--- src/rtl/qos_arb_pkg.sv ---
// Shared constants and helpers for the QoS arbiter: mode encodings and the
// index-to-one-hot conversion used to build the registered grant vector.
package qos_arb_pkg;

  localparam logic [1:0] MODE_RR   = 2'd0;
  localparam logic [1:0] MODE_TBL  = 2'd1;
  localparam logic [1:0] MODE_WRR  = 2'd2;
  localparam logic [1:0] MODE_PRIO = 2'd3;

  localparam int MAX_CH    = 16;
  localparam int MAX_IDX_W = 4;

  function automatic logic [MAX_CH-1:0] idx_to_onehot(input logic [MAX_IDX_W-1:0] idx);
    logic [MAX_CH-1:0] oh;
    oh      = '0;
    oh[idx] = 1'b1;
    return oh;
  endfunction

endpackage

--- src/rtl/qos_rr_pick.sv ---
// Rotating priority encoder: finds the first set bit of vec scanning upward
// from start (inclusive), wrapping modulo W. W must be a power of two.
module qos_rr_pick #(
  parameter int W  = 4,
  parameter int IW = $clog2(W)
) (
  input  logic [W-1:0]  vec,
  input  logic [IW-1:0] start,
  output logic          found,
  output logic [IW-1:0] idx
);

  logic [IW-1:0] pos;

  // NOTE: every variable written here gets a default first, so no path
  // through the block can leave it unassigned and infer a latch.
  always_comb begin
    found = 1'b0;
    idx   = '0;
    pos   = '0;
    for (int i = 0; i < W; i++) begin
      pos = start + IW'(i);
      if (!found && vec[pos]) begin
        found = 1'b1;
        idx   = pos;
      end
    end
  end

endmodule

--- src/rtl/qos_arbiter.sv ---
// N-channel QoS arbiter with run-time selectable RR, table, weighted RR and
// weight-priority modes, a grant/ack handshake and registered one-hot grant.
module qos_arbiter
  import qos_arb_pkg::*;
#(
  parameter int N_CH      = 4,
  parameter int IDX_W     = $clog2(N_CH),
  parameter int TBL_DEPTH = 16,
  parameter int W_BITS    = 2
) (
  input  logic                       clk,
  input  logic                       reset,
  input  logic                       enb,
  input  logic [1:0]                 sel,
  input  logic [N_CH-1:0]            req,
  input  logic                       ack,
  // "table" is a reserved word, hence the prefix.
  input  logic [TBL_DEPTH*IDX_W-1:0] arb_table,
  input  logic [N_CH*W_BITS-1:0]     weight,
  output logic [N_CH-1:0]            grant,
  output logic [IDX_W-1:0]           grant_idx,
  output logic                       grant_vld
);

  localparam int TBL_W = $clog2(TBL_DEPTH);

  logic [IDX_W-1:0]  rr_ptr;
  logic [TBL_W-1:0]  tbl_ptr;
  logic [W_BITS-1:0] credit;
  logic [1:0]        sel_q;

  logic              mode_change;
  logic              arb_en;
  logic [IDX_W-1:0]  rr_start;
  logic [W_BITS-1:0] cur_wgt;
  logic              wrr_stay;

  logic              rr_found;
  logic [IDX_W-1:0]  rr_idx;

  logic [TBL_DEPTH-1:0] tbl_vec;
  logic [TBL_W-1:0]     tbl_start;
  logic                 tbl_found;
  logic [TBL_W-1:0]     tbl_hit;
  logic [IDX_W-1:0]     tbl_ch;

  logic              prio_found;
  logic [IDX_W-1:0]  prio_idx;
  logic [W_BITS-1:0] prio_w;

  logic              nxt_vld;
  logic [IDX_W-1:0]  nxt_idx;
  logic [N_CH-1:0]   nxt_grant;
  logic [IDX_W-1:0]  nxt_rr;
  logic [TBL_W-1:0]  nxt_tbl;
  logic [W_BITS-1:0] nxt_credit;
  logic [MAX_IDX_W-1:0] idx_ext;
  logic [MAX_CH-1:0]    idx_oh;

  assign mode_change = (sel != sel_q);
  assign arb_en      = enb && (!grant_vld || ack || !req[grant_idx]);
  assign rr_start    = rr_ptr + 1'b1;
  assign cur_wgt     = weight[rr_ptr*W_BITS +: W_BITS];
  assign tbl_start   = mode_change ? '0 : tbl_ptr;
  assign tbl_ch      = arb_table[tbl_hit*IDX_W +: IDX_W];

  // The current WRR channel keeps the grant while it has credit left.
  assign wrr_stay = grant_vld && !mode_change && ack && req[rr_ptr] &&
                    (credit < cur_wgt);

  always_comb begin
    tbl_vec = '0;
    for (int k = 0; k < TBL_DEPTH; k++) begin
      tbl_vec[k] = req[arb_table[k*IDX_W +: IDX_W]];
    end
  end

  qos_rr_pick #(.W(N_CH), .IW(IDX_W)) u_rr_pick (
    .vec   (req),
    .start (rr_start),
    .found (rr_found),
    .idx   (rr_idx)
  );

  qos_rr_pick #(.W(TBL_DEPTH), .IW(TBL_W)) u_tbl_pick (
    .vec   (tbl_vec),
    .start (tbl_start),
    .found (tbl_found),
    .idx   (tbl_hit)
  );

  // Strict '>' keeps the lowest index on equal weights.
  always_comb begin
    prio_found = 1'b0;
    prio_idx   = '0;
    prio_w     = '0;
    for (int c = 0; c < N_CH; c++) begin
      if (req[c] && (!prio_found || weight[c*W_BITS +: W_BITS] > prio_w)) begin
        prio_found = 1'b1;
        prio_idx   = IDX_W'(c);
        prio_w     = weight[c*W_BITS +: W_BITS];
      end
    end
  end

  always_comb begin
    nxt_vld    = grant_vld;
    nxt_idx    = grant_idx;
    nxt_rr     = rr_ptr;
    nxt_tbl    = tbl_ptr;
    nxt_credit = credit;
    if (!enb) begin
      nxt_vld = 1'b0;
      nxt_idx = '0;
    end else begin
      if (mode_change) begin
        nxt_tbl    = '0;
        nxt_credit = '0;
      end
      if (arb_en) begin
        nxt_vld = 1'b0;
        nxt_idx = '0;
        case (sel)
          MODE_RR: begin
            if (rr_found) begin
              nxt_vld = 1'b1;
              nxt_idx = rr_idx;
              nxt_rr  = rr_idx;
            end
          end
          MODE_TBL: begin
            if (tbl_found) begin
              nxt_vld = 1'b1;
              nxt_idx = tbl_ch;
              nxt_tbl = tbl_hit + 1'b1;
            end
          end
          MODE_WRR: begin
            if (wrr_stay) begin
              nxt_vld    = 1'b1;
              nxt_idx    = rr_ptr;
              nxt_credit = credit + 1'b1;
            end else if (rr_found) begin
              nxt_vld    = 1'b1;
              nxt_idx    = rr_idx;
              nxt_rr     = rr_idx;
              nxt_credit = '0;
            end
          end
          default: begin
            if (prio_found) begin
              nxt_vld = 1'b1;
              nxt_idx = prio_idx;
            end
          end
        endcase
      end
    end

    idx_ext              = '0;
    idx_ext[IDX_W-1:0]   = nxt_idx;
    idx_oh               = idx_to_onehot(idx_ext);
    nxt_grant            = nxt_vld ? idx_oh[N_CH-1:0] : '0;
  end

  // NOTE: state registers use non-blocking assignments so every flop samples
  // the pre-edge values of the others, matching real hardware.
  always_ff @(posedge clk or posedge reset) begin
    if (reset) begin
      grant     <= '0;
      grant_idx <= '0;
      grant_vld <= 1'b0;
      rr_ptr    <= IDX_W'(N_CH - 1);
      tbl_ptr   <= '0;
      credit    <= '0;
      sel_q     <= MODE_RR;
    end else begin
      grant     <= nxt_grant;
      grant_idx <= nxt_idx;
      grant_vld <= nxt_vld;
      rr_ptr    <= nxt_rr;
      tbl_ptr   <= nxt_tbl;
      credit    <= nxt_credit;
      if (enb) sel_q <= sel;
    end
  end

endmodule

--- config.mk ---
export PLATFORM = asap7
export DESIGN_NAME = qos_arbiter
export DESIGN_NICKNAME = d
export VERILOG_FILES = /design/src/rtl/qos_arb_pkg.sv /design/src/rtl/qos_rr_pick.sv /design/src/rtl/qos_arbiter.sv
export SDC_FILE = /design/constraint.sdc
export NUM_CORES = 1
export LEC_CHECK = 0
export BUFFER_PORTS_ARGS = -buffer_cell BUFx3_ASAP7_75t_R
export CAP_MARGIN = 20
export CORE_ASPECT_RATIO = 0.7
export CORE_MARGIN = 0.75
export CORE_UTILIZATION = 35
export CORNER = TC
export DETAILED_ROUTE_END_ITERATION = 8
export HOLD_SLACK_MARGIN = 2.0
export PLACE_DENSITY_LB_ADDON = 0.3
export SLEW_MARGIN = 10
export SYNTH_ARGS = -nofsm -noshare
export SYNTH_HDL_FRONTEND = slang
export SYNTH_HIERARCHICAL = 1
export SYNTH_MINIMUM_KEEP_SIZE = 0
export SYNTH_SLANG_ARGS = --single-unit
--- constraint.sdc ---
# times in ps, capacitances in fF
create_clock -name clk -period 870 [get_ports clk]
set_clock_uncertainty 10 [all_clocks]
set_input_delay 43.5 -clock clk [delete_from_list [all_inputs] [get_ports clk]]
set_output_delay 43.5 -clock clk [all_outputs]
set_load 1 [all_outputs]
==> qor.txt, run 1 <==
asr flop ratio synth = 100.0%
area grow syn2layout = 9.373%
Post-Synthesis Cell Area = 73.89 sq um
fmax = 1166 MHz
DRT iter0 DRCs = 238
fraction of layout cells with a size suffix above 1 = 39.92%
input/output buffers = 56
ordered list of cells on the worst path = XOR2x1 -> NAND2x2 -> NOR2x1 -> BUFx10 -> NAND2x1 -> OA211x2 -> OA33x2 -> AND3x1 -> AND3x1 -> AND4x2 -> BUFx3 -> AND3x1 -> OR4x1 -> OR4x2 -> BUFx4f -> NAND2x1 -> OA211x2 -> AO21x1 -> OR4x1 -> AO31x2 -> AO33x2 -> AOI21x1 -> AND3x2
Most Frequent Cell on Critical Path = AND3x1
sequential cell area fraction in the yosys report = 8.721%
worst setup path class = reg -> reg
global-route wire length before repair = 2.990 mm
min Tclk post-route = 857.5 ps
num rows = 44
Diodes inserted = 0
Routability Congestion = 0.6064
fillers = 1097
CTS tree = built
Overflow after GRT = 0
RSZ-0062 raised after global routing = false
ANT nets after route = 0
Final setup viols = 0
total power divided by cell area = 3388 nW/um^2
main flop type after synthesis = DFFASRHQNx1
worst min path class = in -> reg
Maximum Capacitance Violations = 0
final WL = 1.949 mm
vias in the first global route = 5762
# resized after CTS = 0
Startpoint Class = flop
status = completed
Seq cells post-synth = 17
delay of the slowest critical-path stage = 71 ps
drt first pass iters = 4
clock latency on the worst-skew pair = 51 ps
worst path bufs/invs = 3
Vias/cell = 8.427
routed vias = 7053
Starting Density = 35.88%
Slew @ Worst Pin = 154.4 ps
DR WL/cell = 2.329 microns
Setup TNS Final = 0 ps
FF+latch area = 6.444 sq um
VDD IR max = 864.4 uV
Die Span Y = 13.66 microns
Yosys cell types = 54
final hold vios = 0
fin crit share = 98.56%
Syn Inst Count = 693
CP top delay family = simple AND/OR/NAND/NOR gates
H-Tree Depth = 1
core box area = 205.9 sq um
Synth Warn # = 34
crit path max-delay cell type = DFFASRHQNx1
Final HPWL DP = 1.600 mm
total track usage = 8.855%
TritonCTS Buffers = 3
non-filler instance count after layout = 837
setup bufs post-CTS = 0
placed cell count = 833
net count reported at finish = 800
Slew Limit Fails = 0
DRC Markers = 0
crit end category = flop
Max Buffers Root-to-Sink = 2
die area = 257.6 sq um
Leakage = 67.23 nW
CP Max Fanout = 53
Boundary Pins = 57
Sink Count = 17
multi-input logic area = 60.29 sq um
Die W = 18.87 microns
Clock transition at path regs = 22 ps
Worst slew margin = 51.76%
cts hold-fix bufs = 0
Required @ worst endpoint = 895 ps
critical path arrival = 883 ps
largest net degree at the start of global routing = 54
clk root buf = BUFx4
Synth Area per Inst = 0.1066 sq um
-- final cells by class --
type,instances,area share (%)
multi-input cells,556,74.60
inverters,81,4.438
well taps,88,3.175
flip-flops and latches,17,7.974
clock buffers,4,0.6314
tie cells,17,0.9201
repair buffers,74,8.263
-- per-stage QoR --
stage | setup slack [ps] | utilization [%] | power (mW) | hold WS, ps | area, sq um
6_report | 12.49 | 39.25 | 0.2738 | 10.06 | 80.82
2_1_floorplan | 63.69 | - | 0.2263 | 47.32 | 74.59
4_1_cts | 10.72 | 39.15 | 0.2705 | 10.55 | 80.61
5_1_grt | 1.424 | 39.25 | 0.2838 | 10.00 | 80.82
3_3_place_gp | 20.60 | 38.90 | 0.2524 | 49.70 | 80.10
3_5_place_dp | 16.81 | 38.90 | 0.2516 | 49.75 | 80.10
-- Yosys cell counts, types with 2 or more instances --
cell type | instances | area share [%]
BUFx2 | 21 | 2.1
OA211x2 | 82 | 13
AOI22x1 | 6 | 1.2
OR2x2 | 10 | 1.2
OA31x2 | 2 | 0.59
OR5x1 | 8 | 1.3
OA222x2 | 2 | 0.47
DFFASRHQNx1 | 17 | 8.7
BUFx4f | 5 | 0.79
AND2x2 | 38 | 4.5
NAND2x1 | 92 | 11
OR3x1 | 41 | 4.9
AO221x1 | 4 | 0.79
XOR2x2 | 3 | 0.65
BUFx3 | 4 | 0.47
INVx1 | 79 | 4.7
OAI21x1 | 14 | 2.2
AND2x4 | 2 | 0.39
AND3x1 | 24 | 2.8
AND4x1 | 9 | 1.2
AO31x2 | 3 | 0.95
AOI221x1 | 4 | 1.1
AOI21x1 | 15 | 2.4
OA21x2 | 37 | 5.1
NOR3x1 | 7 | 1.5
NAND3x1 | 5 | 1.1
AO21x1 | 34 | 4.0
OR4x1 | 19 | 2.6
OR4x2 | 2 | 0.32
OAI22x1 | 3 | 0.59
NOR2x1 | 29 | 3.4
AO22x1 | 10 | 1.8
AND5x1 | 3 | 0.47
AOI211x1 | 5 | 1.2
OA33x2 | 6 | 1.2
AO32x1 | 8 | 1.3
XOR2x1 | 2 | 0.47
XNOR2x2 | 16 | 3.5
INVx2 | 2 | 0.16
BUFx6f | 6 | 1.2
-- worst paths after layout --
| kind | start | endpoint | slack [ps] | cells past startpoint |
|---|---|---|---|---|
| setup / recovery | sel_q[1] | grant[3] | 12 | 23 |
| hold / removal | enb | grant_vld | 10 | 2 |
| setup reg to reg | sel_q[1] | grant[3] | 12 | 23 |
| hold reg to reg | tbl_ptr[0] | tbl_ptr[0] | 51 | 1 |
| max in group asynchronous | reset | rr_ptr[1] | 768 | 2 |
| min in group asynchronous | reset | grant[0] | 14 | 2 |
-- registers in the layout (all words and copies together), names as in the netlist --
name	cells
rr_ptr	2
credit	2
grant_vld	1
grant	4
sel_q	2
tbl_ptr	4
grant_idx	2
-- power by group --
group	switching [mW]	internal (mW)	total [mW]	leakage, nW
registers	0.00840	0.0228	0.0312	2.73
logic	0.119	0.105	0.224	63.8
clock network	0.00780	0.0110	0.0188	0.665
-- cells by family (layout without fill, tap and decap cells) --
group | Yosys count | count (layout) | share of synthesized area, %
AOI/OAI and AO/OA | 239 | 239 | 38.77
buffers and inverters | 119 | 159 | 9.846
adders and majority gates | 1 | 1 | 0.1776
xor gates and xnor gates | 21 | 21 | 4.597
and+or+nand+nor | 295 | 295 | 37.83
other | 1 | 17 | 0.05919
DFF | 17 | 17 | 8.721
-- layout by cell type, fill, tap and decap left out, types with 6 or more instances in the layout --
cell | Yosys | routed
AND2x2 | 38 | 37
AND3x1 | 24 | 24
AND4x1 | 9 | 8
AO21x1 | 34 | 34
AO22x1 | 10 | 9
AO32x1 | 8 | 8
AOI21x1 | 15 | 15
AOI22x1 | 6 | 6
BUFx3 | 4 | 71
DFFASRHQNx1 | 17 | 17
INVx1 | 79 | 78
NAND2x1 | 92 | 92
NOR2x1 | 29 | 28
NOR3x1 | 7 | 7
OA211x2 | 82 | 82
OA21x2 | 37 | 37
OA33x2 | 6 | 6
OAI21x1 | 14 | 14
OR2x2 | 10 | 10
OR3x1 | 41 | 40
OR4x1 | 19 | 19
OR5x1 | 8 | 8
TIEHIx1 | 1 | 17
XNOR2x2 | 16 | 16
-- per-layer routing --
layer  part of all wire (%)  up-vias  wire [microns]  global-route usage, %
M3                       41      570             794                  14.61
M5                      1.1        0              21                 0.3638
M7                        0        -               0                      0
M4                       14       35             270                  2.486
M1                        -     2641               -                      -
M2                       44     3807             862                  25.36
M6                        0        0               0                      0
Note: power is estimated with default switching activity, not from simulation.
==> inputs of run 2 (changes only) <==
--- a/config.mk
+++ b/config.mk
@@ -13,6 +13,7 @@
 export CORNER = TC
 export DETAILED_ROUTE_END_ITERATION = 8
 export HOLD_SLACK_MARGIN = 2.0
+export MAX_ROUTING_LAYER = M5
 export PLACE_DENSITY_LB_ADDON = 0.3
 export SLEW_MARGIN = 10
 export SYNTH_ARGS = -nofsm -noshare
==> qor.txt, run 2 (synthesized netlist as in run 1, its figures left out) <==
Psw = 0.1344 mW (was 0.1350 mW)
ANT nets after route = 0 (unchanged)
CP Max Fanout = 53 (unchanged)
largest net degree at the start of global routing = 54 (unchanged)
Die W = 18.87 microns (unchanged)
fin crit share = 97.92% (was 98.56%)
clk root buf = BUFx4 (unchanged)
commonest non-fill, non-tap cell in the layout = NAND2x1 (unchanged)
DR WL/cell = 2.305 microns (was 2.329 microns)
Die Span Y = 13.66 microns (unchanged)
net count reported at finish = 802 (was 800)
TritonCTS Buffers = 3 (unchanged)
Setup TNS Final = 0 ps (unchanged)
multi-input logic area = 60.22 sq um (was 60.29 sq um)
min Tclk post-route = 851.9 ps (was 857.5 ps)
final hold vios = 0 (unchanged)
total track usage = 11.43% (was 8.855%)
die area = 257.6 sq um (unchanged)
Final HPWL DP = 1.589 mm (was 1.600 mm)
DRT iter0 DRCs = 190 (was 238)
Diodes inserted = 0 (unchanged)
Largest regs = grant: 4 flops, tbl_ptr: 4 flops (unchanged)
Worst slew margin = 51.58% (was 51.76%)
flop2flop setup slack = 18 ps (was 12 ps)
internal power = 0.1391 mW (was 0.1388 mW)
worst min path class = in -> reg (unchanged)
crit end category = flop (unchanged)
sw frac = 49.13% (was 49.29%)
Boundary Pins = 57 (unchanged)
FF+latch area = 6.444 sq um (unchanged)
Max Buffers Root-to-Sink = 2 (unchanged)
drt first pass iters = 6 (was 4)
status = completed (unchanged)
Overall Power = 0.2736 mW (was 0.2738 mW)
commonest cells after routing, fill and taps aside = NAND2x1 (92), OA211x2 (82), INVx1 (78), BUFx3 (73), OR3x1 (41) (was NAND2x1 (92), OA211x2 (82), INVx1 (78), BUFx3 (71), OR3x1 (40))
clock latency on the worst-skew pair = 51 ps (about the same)
Sink Count = 17 (unchanged)
routed vias = 6903 (was 7053)
Overflow after GRT = 0 (unchanged)
Leakage = 67.34 nW (was 67.23 nW)
combinational cell fraction of total power = 81.7% (about the same)
core box area = 205.9 sq um (unchanged)
Maximum Capacitance Violations = 0 (unchanged)
Starting Density = 35.88% (unchanged)
Vias/cell = 8.228 (was 8.427)
critical path arrival = 879 ps (was 883 ps)
final WL = 1.934 mm (was 1.949 mm)
H-Tree Depth = 1 (unchanged)
total power divided by cell area = 3381 nW/um^2 (was 3388 nW/um^2)
DRC Markers = 0 (unchanged)
CTS tree = built (unchanged)
clock share of power = 6.9% (about the same)
Slew @ Worst Pin = 154.9 ps (was 154.4 ps)
Final setup viols = 0 (unchanged)
worst setup path class = reg -> reg (unchanged)
num rows = 44 (unchanged)
fraction of layout cells with a size suffix above 1 = 39.95% (was 39.92%)
Reg power frac = 11.4% (about the same)
final core occ = 39.29% (was 39.25%)
VDD IR max = 1035 uV (was 864.4 uV)
RSZ-0062 raised after global routing = false (unchanged)
placed cell count = 833 (unchanged)
cts hold-fix bufs = 0 (unchanged)
fillers = 1059 (was 1097)
global-route wire length before repair = 2.971 mm (was 2.990 mm)
vias in the first global route = 5720 (was 5762)
Startpoint Class = flop (unchanged)
Routability Congestion = 0.6818 (was 0.6064)
area grow syn2layout = 9.511% (was 9.373%)
non-filler instance count after layout = 839 (was 837)
Clock transition at path regs = 22 ps (about the same)
Slew Limit Fails = 0 (unchanged)
input/output buffers = 56 (unchanged)
fmax = 1174 MHz (was 1166 MHz)
Required @ worst endpoint = 897 ps (was 895 ps)
==> run 2: changes by cell type in the layout (fill, tap and decap cells not counted), sizes merged <==
cell | previous run | this run
BUF | 78 | 80
==> run 2: power groups by stage <==
stage	sequential (mW)	clock [mW]	combinational, mW
6_report	0.0311	0.0190	0.224
3_3_place_gp	0.0315	0	0.221
3_5_place_dp	0.0314	0	0.220
4_1_cts	0.0309	0.0190	0.220
2_1_floorplan	0.0278	0	0.199
5_1_grt	0.0315	0.0198	0.233
==> run 2: metrics by stage <==
stage / setup slack, ps / instance area [sq um] / hold slack (ps)
2_1_floorplan: 63.69 / 74.59 / 47.32
3_3_place_gp: 20.90 / 80.10 / 49.74
3_5_place_dp: 15.73 / 80.10 / 49.54
4_1_cts: 10.94 / 80.61 / 9.892
5_1_grt: 3.743 / 80.92 / 9.658
6_report: 18.13 / 80.92 / 9.009
==> run 2: metal layers <==
| metal | wire, microns | track usage [%] | part of all wire (%) |
|---|---|---|---|
| M3 | 784 | 14.63 | 41 |
| M4 | 225 | 1.722 | 12 |
| M2 | 889 | 25.56 | 46 |
| M7 | 0 | - | 0 |
| M5 | 36 | 0.6449 | 1.9 |
| M6 | 0 | - | 0 |
==> run 2: worst paths after layout <==
path                            start    endpoint  depth (start not counted)
max                          sel_q[0]    grant[3]                         23
min                               enb   grant_vld                          2
max reg2reg                  sel_q[0]    grant[3]                         23
min reg2reg                tbl_ptr[0]  tbl_ptr[0]                          1
max in group asynchronous       reset   rr_ptr[1]                          2
min in group asynchronous       reset    grant[3]                          2
==> run 2: repair_timing <==
item	4_1_cts	5_1_grt
endpoints found under the setup margin	0	4
setup buffers	0	2
endpoints found under the hold margin	0	0
gates resized for setup	0	5
==> run 2: final cells by class <==
type | count | share of cell area (%)
Clock buffer | 4 | 0.6306
Inverter | 81 | 4.432
Multi-Input combinational cell | 556 | 74.41
Sequential cell | 17 | 7.964
Tap cell | 88 | 3.171
Tie cell | 17 | 0.9189
Timing Repair Buffer | 76 | 8.468
==> run 2: worst max-delay path, stage by stage (launching register included) <==
cell,delay (ps)
DFFASRHQNx1,71
XOR2x1,37
NAND2x2,27
NOR2x1,18
BUFx10,32
NAND2x1,31
OA211x2,37
OA33x2,36
AND3x1,36
AND3x1,41
AND4x2,51
BUFx3,28
AND3x1,26
OR4x1,18
OR4x2,35
BUFx4f,36
NAND2x1,11
OA211x2,37
AO21x1,23
OR4x1,41
AO31x2,23
AO33x2,44
AOI21x1,23
AND3x2,32
==> inputs of run 3 (changes only) <==
--- a/config.mk
+++ b/config.mk
@@ -15,6 +15,7 @@
 export HOLD_SLACK_MARGIN = 2.0
 export MAX_ROUTING_LAYER = M5
 export PLACE_DENSITY_LB_ADDON = 0.3
+export SETUP_SLACK_MARGIN = 40.0
 export SLEW_MARGIN = 10
 export SYNTH_ARGS = -nofsm -noshare
 export SYNTH_HDL_FRONTEND = slang
==> qor.txt, run 3 (synthesized netlist as in run 1, its figures left out) <==
Overall Power = 0.2837 mW (was 0.2736 mW)
FF-to-FF Start = sel_q[1] (was sel_q[0])
fmax = 1231 MHz (was 1174 MHz)
routed vias = 7063 (was 6903)
total power divided by cell area = 3404 nW/um^2 (was 3381 nW/um^2)
ordered list of cells on the worst path = XOR2x1 -> NAND2x2 -> NOR2x2 -> BUFx12 -> NAND2x2 -> OA211x2 -> OA33x2 -> AND3x2 -> AND3x2 -> AND4x2 -> BUFx3 -> AND4x2 -> OA31x2 -> OR5x2 -> NOR2x1 -> OA211x2 -> AO21x1 -> OR4x1 -> AO31x2 -> AO33x2 -> AOI21x1 -> AND3x2 (was XOR2x1 -> NAND2x2 -> NOR2x1 -> BUFx10 -> NAND2x1 -> OA211x2 -> OA33x2 -> AND3x1 -> AND3x1 -> AND4x2 -> BUFx3 -> AND3x1 -> OR4x1 -> OR4x2 -> BUFx4f -> NAND2x1 -> OA211x2 -> AO21x1 -> OR4x1 -> AO31x2 -> AO33x2 -> AOI21x1 -> AND3x2)
ANT nets after route = 0 (unchanged)
Setup TNS Final = 0 ps (unchanged)
Hold Crit Start = enb (unchanged)
die area = 257.6 sq um (unchanged)
Sink Count = 17 (unchanged)
CP Max Fanout = 27 (was 53)
worst path bufs/invs = 2 (was 3)
commonest non-fill, non-tap cell in the layout = BUFx3 (was NAND2x1)
reg2reg end = grant[3] (unchanged)
crit path max-delay cell type = DFFASRHQNx1 (unchanged)
Routability Congestion = 0.6818 (unchanged)
clk root buf = BUFx4 (unchanged)
Die W = 18.87 microns (unchanged)
Maximum Capacitance Violations = 0 (unchanged)
commonest cells after routing, fill and taps aside = BUFx3 (87), OA211x2 (82), NAND2x1 (80), INVx1 (77), OR3x1 (40) (was NAND2x1 (92), OA211x2 (82), INVx1 (78), BUFx3 (73), OR3x1 (41))
worst min path class = in -> reg (unchanged)
crit end category = flop (unchanged)
DRT iter0 DRCs = 214 (was 190)
CP top delay family = simple AND/OR/NAND/NOR gates (unchanged)
num rows = 44 (unchanged)
Largest regs = grant: 4 flops, tbl_ptr: 4 flops (unchanged)
fillers = 1065 (was 1059)
Boundary Pins = 57 (unchanged)
total track usage = 11.48% (was 11.43%)
Startpoint Class = flop (unchanged)
DR WL/cell = 2.330 microns (was 2.305 microns)
status = completed (unchanged)
Die Span Y = 13.66 microns (unchanged)
flop2flop setup slack = 58 ps (was 18 ps)
DRC Markers = 0 (unchanged)
cts hold-fix bufs = 0 (unchanged)
R2R depth = 22 (was 23)
Final HPWL DP = 1.589 mm (unchanged)
final hold vios = 0 (unchanged)
Worst slew margin = 51.54% (was 51.58%)
area grow syn2layout = 12.81% (was 9.511%)
Diodes inserted = 0 (unchanged)
fraction of layout cells with a size suffix above 1 = 43.60% (was 39.95%)
Slew Limit Fails = 0 (unchanged)
min Tclk post-route = 812.5 ps (was 851.9 ps)
CTS tree = built (unchanged)
drt first pass iters = 6 (unchanged)
net count reported at finish = 817 (was 802)
Required @ worst endpoint = 895 ps (was 897 ps)
delay of the slowest critical-path stage = 71 ps (about the same)
Most Frequent Cell on Critical Path = AND3x2 (was AND3x1)
RSZ-0062 raised after global routing = false (unchanged)
fin crit share = 93.39% (was 97.92%)
Max Buffers Root-to-Sink = 2 (unchanged)
input/output buffers = 56 (unchanged)
worst hold endpoint = grant_vld (unchanged)
vias in the first global route = 5745 (was 5720)
Slew @ Worst Pin = 155.1 ps (was 154.9 ps)
Starting Density = 35.88% (unchanged)
Hold Path Depth = 2 (unchanged)
Final setup viols = 0 (unchanged)
global-route wire length before repair = 2.983 mm (was 2.971 mm)
TritonCTS Buffers = 3 (unchanged)
final WL = 1.990 mm (was 1.934 mm)
Clock transition at path regs = 22 ps (about the same)
clock latency on the worst-skew pair = 51 ps (about the same)
H-Tree Depth = 1 (unchanged)
Leakage = 71.20 nW (was 67.34 nW)
critical path arrival = 838 ps (was 879 ps)
final core occ = 40.48% (was 39.29%)
Vias/cell = 8.270 (was 8.228)
core box area = 205.9 sq um (unchanged)
Overflow after GRT = 0 (unchanged)
VDD IR max = 1060 uV (was 1035 uV)
largest net degree at the start of global routing = 54 (unchanged)
worst setup path class = reg -> reg (unchanged)
[run 3: stage by stage]
step	hold slack (ps)	std cells	setup slack [ps]	area, sq um
finish	9.008	854	57.53	83.35
global route	9.658	854	38.73	83.35
CTS	9.892	841	44.93	81.11
detailed placement	49.54	833	15.73	80.10
global placement	49.74	833	20.90	80.10
floorplan	47.32	709	63.69	74.59
[run 3: worst register-to-register path, stage by stage, from the launching register on]
cell and delay, ps:
DFFASRHQNx1 71, XOR2x1 35, NAND2x2 27, NOR2x2 21, BUFx12 35, NAND2x2 39, OA211x2 35, OA33x2 36
AND3x2 36, AND3x2 38, AND4x2 44, BUFx3 26, AND4x2 39, OA31x2 27, OR5x2 36, NOR2x1 23
OA211x2 39, AO21x1 23, OR4x1 41, AO31x2 24, AO33x2 45, AOI21x1 19, AND3x2 31
[run 3: worst max-delay path by stage]
stage	start	end	slack [ps]	cells past startpoint
after global routing	sel_q[1]	grant[3]	39	23
after global placement	sel_q[1]	grant[3]	21	22
final	sel_q[1]	grant[3]	58	22
after detailed placement	sel_q[0]	grant[3]	16	21
after floorplan	sel_q[1]	grant[3]	64	24
after CTS	sel_q[0]	grant[3]	45	22
[run 3: metal layers]
| metal | wire length, microns | vias to the layer above | GRT usage (%) | part of all wire, % |
|---|---|---|---|---|
| M1 | - | 2673 | - | - |
| M2 | 903 | 3776 | 25.78 | 45 |
| M3 | 807 | 577 | 14.69 | 41 |
| M4 | 246 | 37 | 1.617 | 12 |
| M5 | 32 | 0 | 0.6449 | 1.6 |
| M6 | 0 | 0 | - | 0 |
| M7 | 0 | - | - | 0 |
[run 3: what timing repair did]
item                                    4_1_cts  5_1_grt
cloned                                        0        1
endpoints found under the setup margin        5        5
hold endpoints to repair                      0        0
pin swaps                                     4       14
setup buffers                                 4       12
resized for setup                             6       23
[run 3: final cells by class]
type / instances / area (sq um) / share of cell area, %
multi-input combinational: 556 / 61.22 / 73.45
timing repair buffer: 91 / 8.238 / 9.883
sequential: 17 / 6.444 / 7.731
inverter: 81 / 3.630 / 4.355
tap: 88 / 2.566 / 3.079
tie: 17 / 0.7436 / 0.8921
clock buffer: 4 / 0.5103 / 0.6122
[run 3: power by group]
part | switching [mW] | internal (mW)
sequential | 0.00840 | 0.0228
clock | 0.00798 | 0.0110
combinational | 0.122 | 0.112
total | 0.138 | 0.145
